`src/rtl/spi_flash_arbiter.sv`:
```
// Two-port arbiter in front of the shared SPI flash controller: the CPU has fixed
// priority, the DMA port is forced through after a run of contested CPU wins.
module spi_flash_arbiter #(
   parameter int TIMEOUT_CYCLES = 4095,
   parameter int GAP_CYCLES     = 2,
   parameter int STARVE_LIMIT   = 4
) (
   input  logic        clk,
   input  logic        reset,

   input  logic        i_cpu_req,
   input  logic        i_cpu_rw,
   input  logic [15:0] i_cpu_addr,
   input  logic [7:0]  i_cpu_wdata,
   output logic        o_cpu_done,
   output logic        o_cpu_err,
   output logic [7:0]  o_cpu_rdata,

   input  logic        i_dma_req,
   input  logic        i_dma_rw,
   input  logic [15:0] i_dma_addr,
   input  logic [7:0]  i_dma_wdata,
   output logic        o_dma_done,
   output logic        o_dma_err,
   output logic [7:0]  o_dma_rdata,

   output logic        o_spi_ce,
   output logic        o_spi_rw,
   output logic [15:0] o_spi_addr,
   output logic [7:0]  o_spi_wdata,
   input  logic [7:0]  i_spi_rdata,
   input  logic        i_spi_ready,

   output logic [1:0]  o_grant,
   output logic        o_busy
);

   localparam logic [1:0] S_IDLE    = 2'd0;
   localparam logic [1:0] S_ISSUE   = 2'd1;
   localparam logic [1:0] S_RECOVER = 2'd2;

   localparam int GAP_W = (GAP_CYCLES > 0) ? $clog2(GAP_CYCLES + 1) : 1;
   localparam int STV_W = (STARVE_LIMIT > 0) ? $clog2(STARVE_LIMIT + 1) : 1;

   localparam logic [11:0]      TMO_LAST = 12'(TIMEOUT_CYCLES - 1);
   localparam logic [GAP_W-1:0] GAP_LOAD = GAP_W'(GAP_CYCLES);
   localparam logic [STV_W-1:0] STV_MAX  = STV_W'(STARVE_LIMIT);

   logic [1:0]       state_q, state_d;
   logic [1:0]       grant_q, grant_d;
   logic             ce_q, ce_d;
   logic             rw_q, rw_d;
   logic [15:0]      addr_q, addr_d;
   logic [7:0]       wdata_q, wdata_d;
   logic [11:0]      tmo_q, tmo_d;
   logic [GAP_W-1:0] gap_q, gap_d;
   logic [STV_W-1:0] starve_q, starve_d;

   logic             cpu_done_q, cpu_done_d;
   logic             cpu_err_q, cpu_err_d;
   logic [7:0]       cpu_rdata_q, cpu_rdata_d;
   logic             dma_done_q, dma_done_d;
   logic             dma_err_q, dma_err_d;
   logic [7:0]       dma_rdata_q, dma_rdata_d;

   logic             pick_cpu;
   logic             pick_dma;
   logic             timed_out;
   logic             xfer_end;
   logic [7:0]       end_rdata;

   function automatic logic [STV_W-1:0] starve_inc(input logic [STV_W-1:0] cnt);
      if (cnt >= STV_MAX) begin
         return STV_MAX;
      end
      return cnt + STV_W'(1);
   endfunction

   // Contested arbitration: CPU wins unless DMA has been passed over STARVE_LIMIT times.
   assign pick_cpu  = i_cpu_req && !(i_dma_req && (starve_q == STV_MAX));
   assign pick_dma  = i_dma_req && !pick_cpu;

   // A ready on the last allowed cycle counts as a normal completion.
   assign timed_out = !i_spi_ready && (tmo_q == TMO_LAST);
   assign xfer_end  = (state_q == S_ISSUE) && (i_spi_ready || (tmo_q == TMO_LAST));
   assign end_rdata = timed_out ? 8'hFF : i_spi_rdata;

   always_comb begin
      state_d     = state_q;
      grant_d     = grant_q;
      ce_d        = ce_q;
      rw_d        = rw_q;
      addr_d      = addr_q;
      wdata_d     = wdata_q;
      tmo_d       = tmo_q;
      gap_d       = gap_q;
      starve_d    = starve_q;
      cpu_done_d  = 1'b0;
      cpu_err_d   = 1'b0;
      cpu_rdata_d = cpu_rdata_q;
      dma_done_d  = 1'b0;
      dma_err_d   = 1'b0;
      dma_rdata_d = dma_rdata_q;

      case (state_q)
         S_IDLE: begin
            if (pick_cpu) begin
               state_d = S_ISSUE;
               grant_d = 2'b01;
               ce_d    = 1'b1;
               rw_d    = i_cpu_rw;
               addr_d  = i_cpu_addr;
               wdata_d = i_cpu_wdata;
               tmo_d   = '0;
               if (i_dma_req) begin
                  starve_d = starve_inc(starve_q);
               end
            end else if (pick_dma) begin
               state_d  = S_ISSUE;
               grant_d  = 2'b10;
               ce_d     = 1'b1;
               rw_d     = i_dma_rw;
               addr_d   = i_dma_addr;
               wdata_d  = i_dma_wdata;
               tmo_d    = '0;
               starve_d = '0;
            end
         end

         S_ISSUE: begin
            if (xfer_end) begin
               state_d = S_RECOVER;
               ce_d    = 1'b0;
               gap_d   = GAP_LOAD;
               tmo_d   = '0;
               if (grant_q[0]) begin
                  cpu_done_d = 1'b1;
                  cpu_err_d  = timed_out;
                  if (rw_q) begin
                     cpu_rdata_d = end_rdata;
                  end
               end
               if (grant_q[1]) begin
                  dma_done_d = 1'b1;
                  dma_err_d  = timed_out;
                  if (rw_q) begin
                     dma_rdata_d = end_rdata;
                  end
               end
            end else begin
               tmo_d = tmo_q + 12'd1;
            end
         end

         // Hold off until the gap has run out and the controller has released ready.
         S_RECOVER: begin
            if (gap_q != '0) begin
               gap_d = gap_q - GAP_W'(1);
            end else if (!i_spi_ready) begin
               state_d = S_IDLE;
               grant_d = 2'b00;
            end
         end

         default: begin
            state_d = S_IDLE;
            grant_d = 2'b00;
            ce_d    = 1'b0;
         end
      endcase
   end

   always_ff @(posedge clk or negedge reset) begin
      if (!reset) begin
         state_q     <= S_IDLE;
         grant_q     <= 2'b00;
         ce_q        <= 1'b0;
         rw_q        <= 1'b1;
         addr_q      <= 16'h0000;
         wdata_q     <= 8'h00;
         tmo_q       <= '0;
         gap_q       <= '0;
         starve_q    <= '0;
         cpu_done_q  <= 1'b0;
         cpu_err_q   <= 1'b0;
         cpu_rdata_q <= 8'h00;
         dma_done_q  <= 1'b0;
         dma_err_q   <= 1'b0;
         dma_rdata_q <= 8'h00;
      end else begin
         state_q     <= state_d;
         grant_q     <= grant_d;
         ce_q        <= ce_d;
         rw_q        <= rw_d;
         addr_q      <= addr_d;
         wdata_q     <= wdata_d;
         tmo_q       <= tmo_d;
         gap_q       <= gap_d;
         starve_q    <= starve_d;
         cpu_done_q  <= cpu_done_d;
         cpu_err_q   <= cpu_err_d;
         cpu_rdata_q <= cpu_rdata_d;
         dma_done_q  <= dma_done_d;
         dma_err_q   <= dma_err_d;
         dma_rdata_q <= dma_rdata_d;
      end
   end

   assign o_spi_ce    = ce_q;
   assign o_spi_rw    = rw_q;
   assign o_spi_addr  = addr_q;
   assign o_spi_wdata = wdata_q;
   assign o_grant     = grant_q;
   assign o_busy      = (state_q != S_IDLE);

   assign o_cpu_done  = cpu_done_q;
   assign o_cpu_err   = cpu_err_q;
   assign o_cpu_rdata = cpu_rdata_q;
   assign o_dma_done  = dma_done_q;
   assign o_dma_err   = dma_err_q;
   assign o_dma_rdata = dma_rdata_q;

endmodule
```
`config.mk`:
```
export PLATFORM = asap7
export DESIGN_NAME = spi_flash_arbiter
export DESIGN_NICKNAME = d
export VERILOG_FILES = /design/src/rtl/spi_flash_arbiter.sv
export SDC_FILE = /design/constraint.sdc
export NUM_CORES = 1
export LEC_CHECK = 0
export BUFFER_PORTS_ARGS = -buffer_cell BUFx4_ASAP7_75t_R
export CORE_MARGIN = 0.75
export CORE_UTILIZATION = 45
export CORNER = TC
export DETAILED_ROUTE_END_ITERATION = 7
export HOLD_SLACK_MARGIN = 10.0
export PLACE_DENSITY_LB_ADDON = 0.25
export SYNTH_ARGS = -nofsm -noshare
export SYNTH_HDL_FRONTEND = slang
export SYNTH_SLANG_ARGS = --single-unit
```
`constraint.sdc`:
```
# times in ps, capacitances in fF
create_clock -name clk -period 376 [get_ports clk]
set_input_delay 37.6 -clock clk [delete_from_list [all_inputs] [get_ports clk]]
set_output_delay 37.6 -clock clk [all_outputs]
set_load 0.5 [all_outputs]
```
==> metrics.txt, run 1 <==
post-route cell area=73.1 µm²; share of the synthesized area in the top cell type=0.453; FMAX=2950 MHz; Remaining Overflow, GRT=0; max-cap viol count=0; worst-case clock skew=3.38 ps; Worst Setup Start Kind=flop; Fin Hold WS=16.7 ps; post-synthesis cell type count=30; clk slew on worst S/H paths=20 ps; synth top area cells=DFFASRHQNx1 45%, OA31x2 10%, AND2x2 8.9%; H-tree Lvls=3; Final min period=339 ps; ANT nets after route=0; antenna diode count=0; Post-CTS Resized=0; yosys warns=1; Wirelength per Cell=1.66 µm; CP Cell Sequence=AND2x2, BUFx3, INVx1, BUFx4; Residual DRC=0; maximum vdd drop=0.00597 V; Final Hold Vio Count=0; clock buffer depth=2; IO Pins=112; Sink Count=67; status=finished clean; power per cell area=13900 nW/µm²; period utilisation layout=0.900; critical path endpoint category=primary output; share of cells above drive strength 1=0.409; CP required=338 ps; Final setup viols=0; CTS buffer count=9; number of buffers and inverters on the critical path=3; DR vias/cell=6.21; Max FO, Critical Path=17; Syn Std Cell Area=56.1 µm²; Cell Area, Placed=71.3 µm²; P&R area growth vs syn=30.2%; Clock Latency Late Sink=61 ps; gr usage total=0.0862; root buf cell=BUFx4; normalized max-slew margin=0.418; post-DP HPWL=812 µm; Die ar.=160 µm²; critical path's top delay family=buffers and inverters; vias in the first global route=3941; mean post-synth cell area=0.143 µm²; Yosys reg bits=67; cells after synthesis=393; Slew Limit Fails=0; Hold Path Class=in2async; initial core utilization=0.456; fin nets=626; DRT Wirelength=1.08 mm; post-synthesis sequential area ratio=0.453; Fin Setup TNS=0 ps; highest cell delay on the worst timing path=87 ps; first-pass detailed-route iteration total=4; Die Ht=12.7 µm; Vias=4033; chip width=12.7 µm; Crit-path slowest cell=DFFASRHQNx1; first-pass GRT wire length=1.81 mm; Initial DRC Count=83; Critical Path AT=301 ps; Setup Fix Bufs, Post-CTS=0; core area=123 µm²; unrepaired setup endpoints after global routing=no; final estimated routing congestion in global placement=0.558; Core Rows=41; CTS tree=done; Worst Tran Pin Value=186 ps; largest net degree at the start of global routing=68; critical path class=reg2out; port bufs=111; dominant cell type by area after synthesis=DFFASRHQNx1; leakage dissipation=52.0 nW
==> cell families (layout without fill, tap and decap cells) <==
logic type      count (synthesis)  count (layout)  share of synthesized area
flops                          67              67                      0.453
xor+xnor                        1               1                    0.00286
other cells                     1              67                   0.000779
buf+inv                        93             201                     0.0878
compound gates                101             101                      0.245
simple gates                  130             130                      0.211
==> flip-flops by register name, indices dropped and copies added (netlist names) <==
name / flops
o_spi_addr: 16
tmo_q: 12
o_cpu_rdata: 8
o_dma_rdata: 8
o_spi_wdata: 8
starve_q: 3
gap_q: 2
o_grant: 2
state_q: 2
o_cpu_done: 1
o_cpu_err: 1
o_dma_done: 1
o_dma_err: 1
o_spi_ce: 1
o_spi_rw: 1
==> cell usage in the layout (no fill, tap or decap), drive strengths merged, types with 2 or more instances in the layout <==
| master | netlist | layout |
|---|---|---|
| AND2 | 57 | 57 |
| AND3 | 11 | 11 |
| AND4 | 20 | 20 |
| AO21 | 34 | 34 |
| AO221 | 2 | 2 |
| AOI21 | 17 | 17 |
| BUF | 24 | 131 |
| DFFASRHQN | 67 | 67 |
| INV | 69 | 70 |
| NAND2 | 8 | 8 |
| NOR2 | 10 | 10 |
| OA21 | 6 | 6 |
| OA211 | 3 | 3 |
| OA31 | 26 | 26 |
| OAI21 | 8 | 8 |
| OR2 | 5 | 5 |
| OR3 | 12 | 12 |
| OR4 | 4 | 4 |
| OR5 | 2 | 2 |
| TIEHI | 1 | 67 |
==> where the power goes <==
group / switching [W] / total [W] / internal (W)
Combinational: 0.000204 / 0.000492 / 0.000288
Sequential: 0.0000591 / 0.000374 / 0.000315
Clock: 0.0000706 / 0.000148 / 0.0000779
==> cells in the mapped netlist <==
| library cell | number |
|---|---|
| OR5x1 | 2 |
| BUFx2 | 19 |
| NAND2x1 | 8 |
| OA31x2 | 26 |
| AOI21x1 | 17 |
| OR4x1 | 4 |
| AND2x2 | 57 |
| OA211x2 | 3 |
| AND3x1 | 11 |
| OA21x2 | 6 |
| DFFASRHQNx1 | 67 |
| BUFx4f | 1 |
| OAI21x1 | 8 |
| INVx1 | 69 |
| AND4x1 | 20 |
| AOI22x1 | 1 |
| TIEHIx1 | 1 |
| XOR2x2 | 1 |
| AO21x1 | 34 |
| BUFx3 | 3 |
| NOR3x1 | 1 |
| AO31x2 | 1 |
| AO211x2 | 1 |
| OR3x1 | 12 |
| AO221x1 | 2 |
| BUFx6f | 1 |
| OR2x2 | 5 |
| AOI211x1 | 1 |
| AO32x1 | 1 |
| NOR2x1 | 10 |
==> timing repair <==
item,4_1_cts,5_1_grt
hold buffers,1,0
hold endpoints to repair,29,0
setup endpoints to repair,0,0
==> per-layer routing <==
metal,vias up,GRT usage,routed length (µm)
M7,-,0,0
M6,0,0,0
M5,0,0.0371,43
M4,49,0.0377,126
M3,270,0.166,511
M2,2136,0.186,398
M1,1578,-,-
==> area by class of cell <==
class | instances | area [µm²]
fill | 690 | 50.1
multi-input combinational | 232 | 25.7
sequential | 67 | 25.4
timing repair buffer | 117 | 11.9
inverter | 69 | 3.02
tie | 67 | 2.93
tap | 82 | 2.39
clock buffer | 14 | 1.62
clock inverter | 1 | 0.0729
==> stage by stage <==
stage	instances	util	setup WS, ps	power, W
final	649	0.593	37.4	0.00101
after detailed placement	633	0.579	56.3	0.000876
after floorplan	459	-	74.6	0.000706
after global placement	633	0.579	58.8	0.000870
after CTS	649	0.593	37.2	0.00102
after global routing	649	0.593	22.3	0.00106
==> final timing paths <==
check | endpoint | depth (start not counted) | startpoint | slack (ps)
max in group asynchronous | o_spi_rw | 2 | reset | 266
min reg2reg | o_cpu_rdata[2] | 1 | o_cpu_rdata[2] | 58
max reg2reg | tmo_q[3] | 4 | tmo_q[2] | 50
min in group clk | starve_q[0] | 3 | i_dma_req | 20
max | o_busy | 4 | state_q[1] | 37
min | tmo_q[6] | 2 | reset | 17
No activity file was read; power rests on OpenSTA's default activity.
==> inputs of run 2 (changes only) <==
--- a/config.mk
+++ b/config.mk
@@ -9,6 +9,7 @@
 export CORE_MARGIN = 0.75
 export CORE_UTILIZATION = 45
 export CORNER = TC
+export CTS_BUF_LIST = BUFx8_ASAP7_75t_R
 export DETAILED_ROUTE_END_ITERATION = 7
 export HOLD_SLACK_MARGIN = 10.0
 export PLACE_DENSITY_LB_ADDON = 0.25
==> constraint.sdc (replaced) <==
# times in ps, capacitances in fF
create_clock -name clk -period 340 [get_ports clk]
set_input_delay 34 -clock clk [delete_from_list [all_inputs] [get_ports clk]]
set_output_delay 34 -clock clk [all_outputs]
set_load 0.5 [all_outputs]
==> run 2 against run 1 <==
Worst setup slack got worse by 9.6 ps. Sequential power increased by 11%. Cell area increased by 0.92%. Register-to-register slack got worse by 23 ps. Power increased by 15%. Final cell count increased by 0.31%. Wire length increased by 3.1%. Flip-flop and latch count unchanged. Core utilization increased by 0.54 points. Critical endpoint is now tmo_q[3].
==> metrics.txt, run 2 (synthesized netlist as in run 1, its figures left out) <==
status=finished clean; DRT Wirelength=1.11 mm (+3.1%); FMAX=3200 MHz; Final setup viols=0 (unchanged); Die Ht=12.7 µm (unchanged); Remaining Overflow, GRT=0 (unchanged); DR vias/cell=6.29 (+1.3%); M3 Use GR=0.164 (-0.00133); Worst Setup Start Kind=flop; gr usage total=0.0863 (+0.000114); Fin Setup TNS=0 ps (unchanged); root buf cell=BUFx8; vias in the first global route=3964 (+0.58%); highest cell delay on the worst timing path=72 ps (-15 ps); IO Pins=112 (unchanged); Sequential Area=25.4 µm² (unchanged); share of cells above drive strength 1=0.409 (about the same); Initial DRC Count=79 (-4.8%); worst-case clock skew=3.06 ps (-0.320 ps); first-pass detailed-route iteration total=4 (unchanged); commonest non-fill, non-tap cell in the layout=BUFx4; R2R setup slack=28 ps (-23 ps); CP Cell Sequence=OR5x1, OR5x1, AO221x1, OA211x2; Vias=4098 (+1.6%); unrepaired setup endpoints after global routing=no; Clock Latency Late Sink=53 ps (-8 ps); number of cells on the worst reg-to-reg path=4 (unchanged); fin nets=627 (+0.16%); Fin Hold WS=10.1 ps (-6.52 ps); Critical Path AT=359 ps (+58 ps); CP endpoint=tmo_q[3]; critical path endpoint category=flop; critical path launch point=tmo_q[5]; Crit-path slowest cell=DFFASRHQNx1; critical path class=reg2reg; maximum vdd drop=0.00672 V (+13%); fillcell total=672 (-2.6%); final estimated routing congestion in global placement=0.583 (+4.4%); largest net degree at the start of global routing=68 (unchanged); GR peak layer=M2; Post-CTS Resized=0 (unchanged); Final min period=312 ps; leakage dissipation=53.2 nW (+2.2%); Residual DRC=0 (unchanged); R2R Path Start=tmo_q[5]; number of buffers and inverters on the critical path=0 (-3); Worst Tran Pin Value=180 ps (-5.90 ps); core area=123 µm² (unchanged); CTS tree=done; P&R area growth vs syn=31.4%; critical path's top delay family=simple AND/OR/NAND/NOR gates; period utilisation layout=0.918; chip width=12.7 µm (unchanged); Final Hold Vio Count=0 (unchanged); Setup Fix Bufs, Post-CTS=0 (unchanged); ANT nets after route=0 (unchanged); M2 usage=0.189 (+0.00286); CP Depth=4 (unchanged); Tot Pwr=0.00117 W (+15%); port bufs=111 (unchanged); initial core utilization=0.456 (unchanged); Crit Reg-Reg Endpoint=tmo_q[3]; Die ar.=160 µm² (unchanged); first-pass GRT wire length=1.81 mm (-0.44%); Sink Count=67 (unchanged); H-tree Lvls=3 (unchanged); Top cell by count, worst path=OR5x1; Core Rows=41 (unchanged); CTS buffer count=9 (unchanged); post-DP HPWL=840 µm (+3.4%); Max FO, Critical Path=9 (-8); hold-fix buffers at CTS=0 (-1); Hold Path Class=in2async; M4 usage=0.0385 (+0.000740); antenna diode count=0 (unchanged); Wirelength per Cell=1.71 µm (+2.7%); commonest non-fill, non-tap cells in the layout=111 x BUFx4, 70 x INVx1, 67 x DFFASRHQNx1, 67 x TIEHIx1, 57 x AND2x2; max FFs per register=16 (unchanged); normalized max-slew margin=0.436 (+0.0184); Slew Limit Fails=0 (unchanged); CP required=387 ps (+49 ps); max-cap viol count=0 (unchanged); clk slew on worst S/H paths=15 ps (-5 ps); power per cell area=15800 nW/µm² (+14%); Multi-input gate area=25.7 µm² (unchanged); clock buffer depth=2 (unchanged)
-- run 2: cell type report --
type | count | area share
inverter | 69 | 0.0409
clock buffer | 11 | 0.0261
timing repair buffer | 118 | 0.163
tap | 82 | 0.0324
tie | 67 | 0.0397
sequential | 67 | 0.344
multi-input combinational | 232 | 0.349
clock inverter | 5 | 0.00455
-- run 2: layer usage --
metal / wire length (µm) / up-vias / part of all wire
M1: - / 1581 / -
M2: 424 / 2220 / 0.38
M3: 536 / 245 / 0.48
M4: 110 / 52 / 0.099
M5: 41 / 0 / 0.037
M6: 0 / 0 / 0
M7: 0 / - / 0
-- run 2: per-stage QoR --
step | instance area, µm² | setup WS, ps | instances | util
6_report | 73.7 | 27.8 | 651 | 0.599
5_1_grt | 73.7 | 21.9 | 651 | 0.599
4_1_cts | 73.7 | 29.7 | 651 | 0.599
3_5_place_dp | 71.5 | 32.9 | 635 | 0.581
3_3_place_gp | 71.5 | 42.3 | 635 | 0.581
2_1_floorplan | 59.0 | 38.6 | 459 | -
-- run 2: worst min path at each step --
stage / startpoint / to / slack, ps / depth (start not counted)
2_1_floorplan: reset / o_spi_rw / 7 / 0
3_3_place_gp: o_cpu_rdata[6] / o_cpu_rdata[6] / 58 / 1
3_5_place_dp: o_cpu_rdata[5] / o_cpu_rdata[5] / 58 / 1
4_1_cts: reset / gap_q[0] / 14 / 1
5_1_grt: reset / o_dma_done / 15 / 1
6_report: reset / o_cpu_rdata[7] / 10 / 1
-- run 2: power by group --
| part | switching (W) | total (W) | internal, W | leakage [nW] |
|---|---|---|---|---|
| clock network | 0.0000874 | 0.000201 | 0.000114 | 2.96 |
| registers | 0.0000650 | 0.000415 | 0.000350 | 11.8 |
| logic | 0.000229 | 0.000549 | 0.000321 | 38.4 |
| total | 0.000381 | 0.00117 | 0.000785 | 53.2 |
==> inputs of run 3 (changes only) <==
==> constraint.sdc (replaced) <==
# times in ps, capacitances in fF
create_clock -name clk -period 400 [get_ports clk]
set_input_delay 40 -clock clk [delete_from_list [all_inputs] [get_ports clk]]
set_output_delay 40 -clock clk [all_outputs]
set_load 0.5 [all_outputs]
==> run 3 against run 2 <==
Clock skew is 0.069 ps higher. Worst setup slack better by 24 ps. Critical path depth stayed put. Via count fell by 1.7%. Core utilization decreased by 0.60 points. Worst hold slack improved by 8.2 ps. Power shrank 17%. Die area unchanged. Sequential power down 14%. Wire length is 1.3% lower. Global-route usage hardly changed. Cell area is 1.0% lower. Critical path type unchanged. Largest cell class unchanged. Largest power group unchanged. Highest routed layer unchanged.
==> metrics.txt, run 3 (synthesized netlist as in run 1, its figures left out) <==
Worst Setup Start Kind=flop; Remaining Overflow, GRT=0 (unchanged); number of cells on the worst reg-to-reg path=4 (unchanged); Final min period=348 ps (+35.6 ps); max FFs per register=16 (unchanged); Initial DRC Count=83 (+5.1%); H-tree Lvls=3 (unchanged); normalized max-slew margin=0.475 (+0.0388); Critical Path AT=394 ps (+34 ps); power per cell area=13300 nW/µm² (-16%); antenna diode count=0 (unchanged); fin nets=622 (-0.80%); Die ar.=160 µm² (unchanged); worst-case clock skew=3.13 ps (+0.0689 ps); fillcell total=643 (-4.3%); FMAX=2880 MHz (-10%); Fin Setup TNS=0 ps (unchanged); gr usage total=0.0866 (+0.000280); Sink Count=67 (unchanged); IO Pins=112 (unchanged); Vias=4027 (-1.7%); first-pass detailed-route iteration total=2 (-2); commonest non-fill, non-tap cells in the layout=111 x BUFx4, 71 x INVx1, 67 x DFFASRHQNx1, 67 x TIEHIx1, 57 x AND2x2; root buf cell=BUFx8; Final Hold Vio Count=0 (unchanged); P&R area growth vs syn=30.1%; Die Ht=12.7 µm (unchanged); CTS tree=done; Residual DRC=0 (unchanged); Worst Tran Pin Value=168 ps (-12.4 ps); Final setup viols=0 (unchanged); max-cap viol count=0 (unchanged); critical path class=reg2reg; commonest non-fill, non-tap cell in the layout=BUFx4; worst setup margin=52.3 ps (+24.4 ps); core area=123 µm² (unchanged); maximum vdd drop=0.00572 V (-15%); first-pass GRT wire length=1.83 mm (+1.3%); Max FO, Critical Path=11 (+2); initial core utilization=0.456 (unchanged); status=finished clean; share of cells above drive strength 1=0.402 (-0.00701); R2R setup slack=52 ps (+24 ps); largest net degree at the start of global routing=68 (unchanged); CP endpoint=tmo_q[3]; clk slew on worst S/H paths=14 ps (about the same); Hold Path Class=in2async; period utilisation layout=0.869 (-0.0488); hold-fix buffers at CTS=0 (unchanged); Clock Latency Late Sink=53 ps (about the same); critical path launch point=tmo_q[5]; DR vias/cell=6.23 (-0.97%); Post-CTS Resized=0 (unchanged); clock buffer depth=2 (unchanged); R2R Path Start=tmo_q[5]; leakage dissipation=51.9 nW (-2.4%); CP required=446 ps (+59 ps); DRT Wirelength=1.10 mm (-1.3%); port bufs=111 (unchanged); critical path endpoint category=flop; final estimated routing congestion in global placement=0.548 (-6.0%); chip width=12.7 µm (unchanged); Wirelength per Cell=1.70 µm (-0.49%); Slew Limit Fails=0 (unchanged); unrepaired setup endpoints after global routing=no; ANT nets after route=0 (unchanged); Crit Reg-Reg Endpoint=tmo_q[3]; pre-CTS setup slack=57.9 ps (+25.0 ps); Setup Fix Bufs, Post-CTS=0 (unchanged); Core Rows=41 (unchanged); CTS buffer count=9 (unchanged); post-DP HPWL=808 µm (-3.8%); vias in the first global route=4020 (+1.4%)
==> run 3: changes by cell type in the layout (fill, tap and decap cells not counted), sizes merged <==
cell / before / now
INV: 74 / 76
BUF: 129 / 122
==> run 3: final cells by class <==
| type | count | area [µm²] | area share |
|---|---|---|---|
| clock inverter | 7 | 0.437 | 0.00599 |
| tap | 82 | 2.39 | 0.0328 |
| inverter | 69 | 3.02 | 0.0413 |
| multi-input combinational | 232 | 25.7 | 0.353 |
| sequential | 67 | 25.4 | 0.348 |
| tie | 67 | 2.93 | 0.0401 |
| clock buffer | 9 | 1.57 | 0.0216 |
| timing repair buffer | 113 | 11.5 | 0.158 |
==> run 3: through the flow <==
stage                util  hold slack (ps)  area, µm²  power [W]  std cells
global route        0.593             19.9       73.0    0.00101        646
CTS                 0.593             20.5       73.0   0.000975        646
floorplan               -             13.3       59.0   0.000664        459
global placement    0.576             57.9       71.0   0.000814        630
detailed placement  0.576             58.3       71.0   0.000820        630
finish              0.593             18.3       73.0   0.000967        646
==> run 3: where the power goes <==
part           total, W  internal, W  switching [W]
registers      0.000358     0.000297      0.0000608
clock network  0.000155    0.0000814      0.0000737
logic          0.000454     0.000268       0.000187
==> run 3: worst max-delay path, cell delays in order, from the launching register on <==
cell         delay [ps]
DFFASRHQNx1          73
OR5x1                74
OR5x1                81
AO221x1              61
OA211x2              52
==> run 3: routing by layer <==
metal,part of all wire,GRT usage,wire length [µm],vias to the layer above
M7,0,0,0,-
M6,0,0,0,0
M5,0.041,0.0330,45,0
M4,0.11,0.0412,126,50
M3,0.46,0.162,508,273
M2,0.38,0.194,418,2133
M1,-,-,-,1571
==> run 3: how the worst min path moves through the flow <==
| stage | startpoint | end |
|---|---|---|
| final | reset | tmo_q[7] |
| after global routing | reset | tmo_q[1] |
| after CTS | reset | tmo_q[7] |
| after detailed placement | o_spi_ce | o_spi_ce |
| after global placement | o_spi_ce | o_spi_ce |
| after floorplan | reset | o_spi_rw |
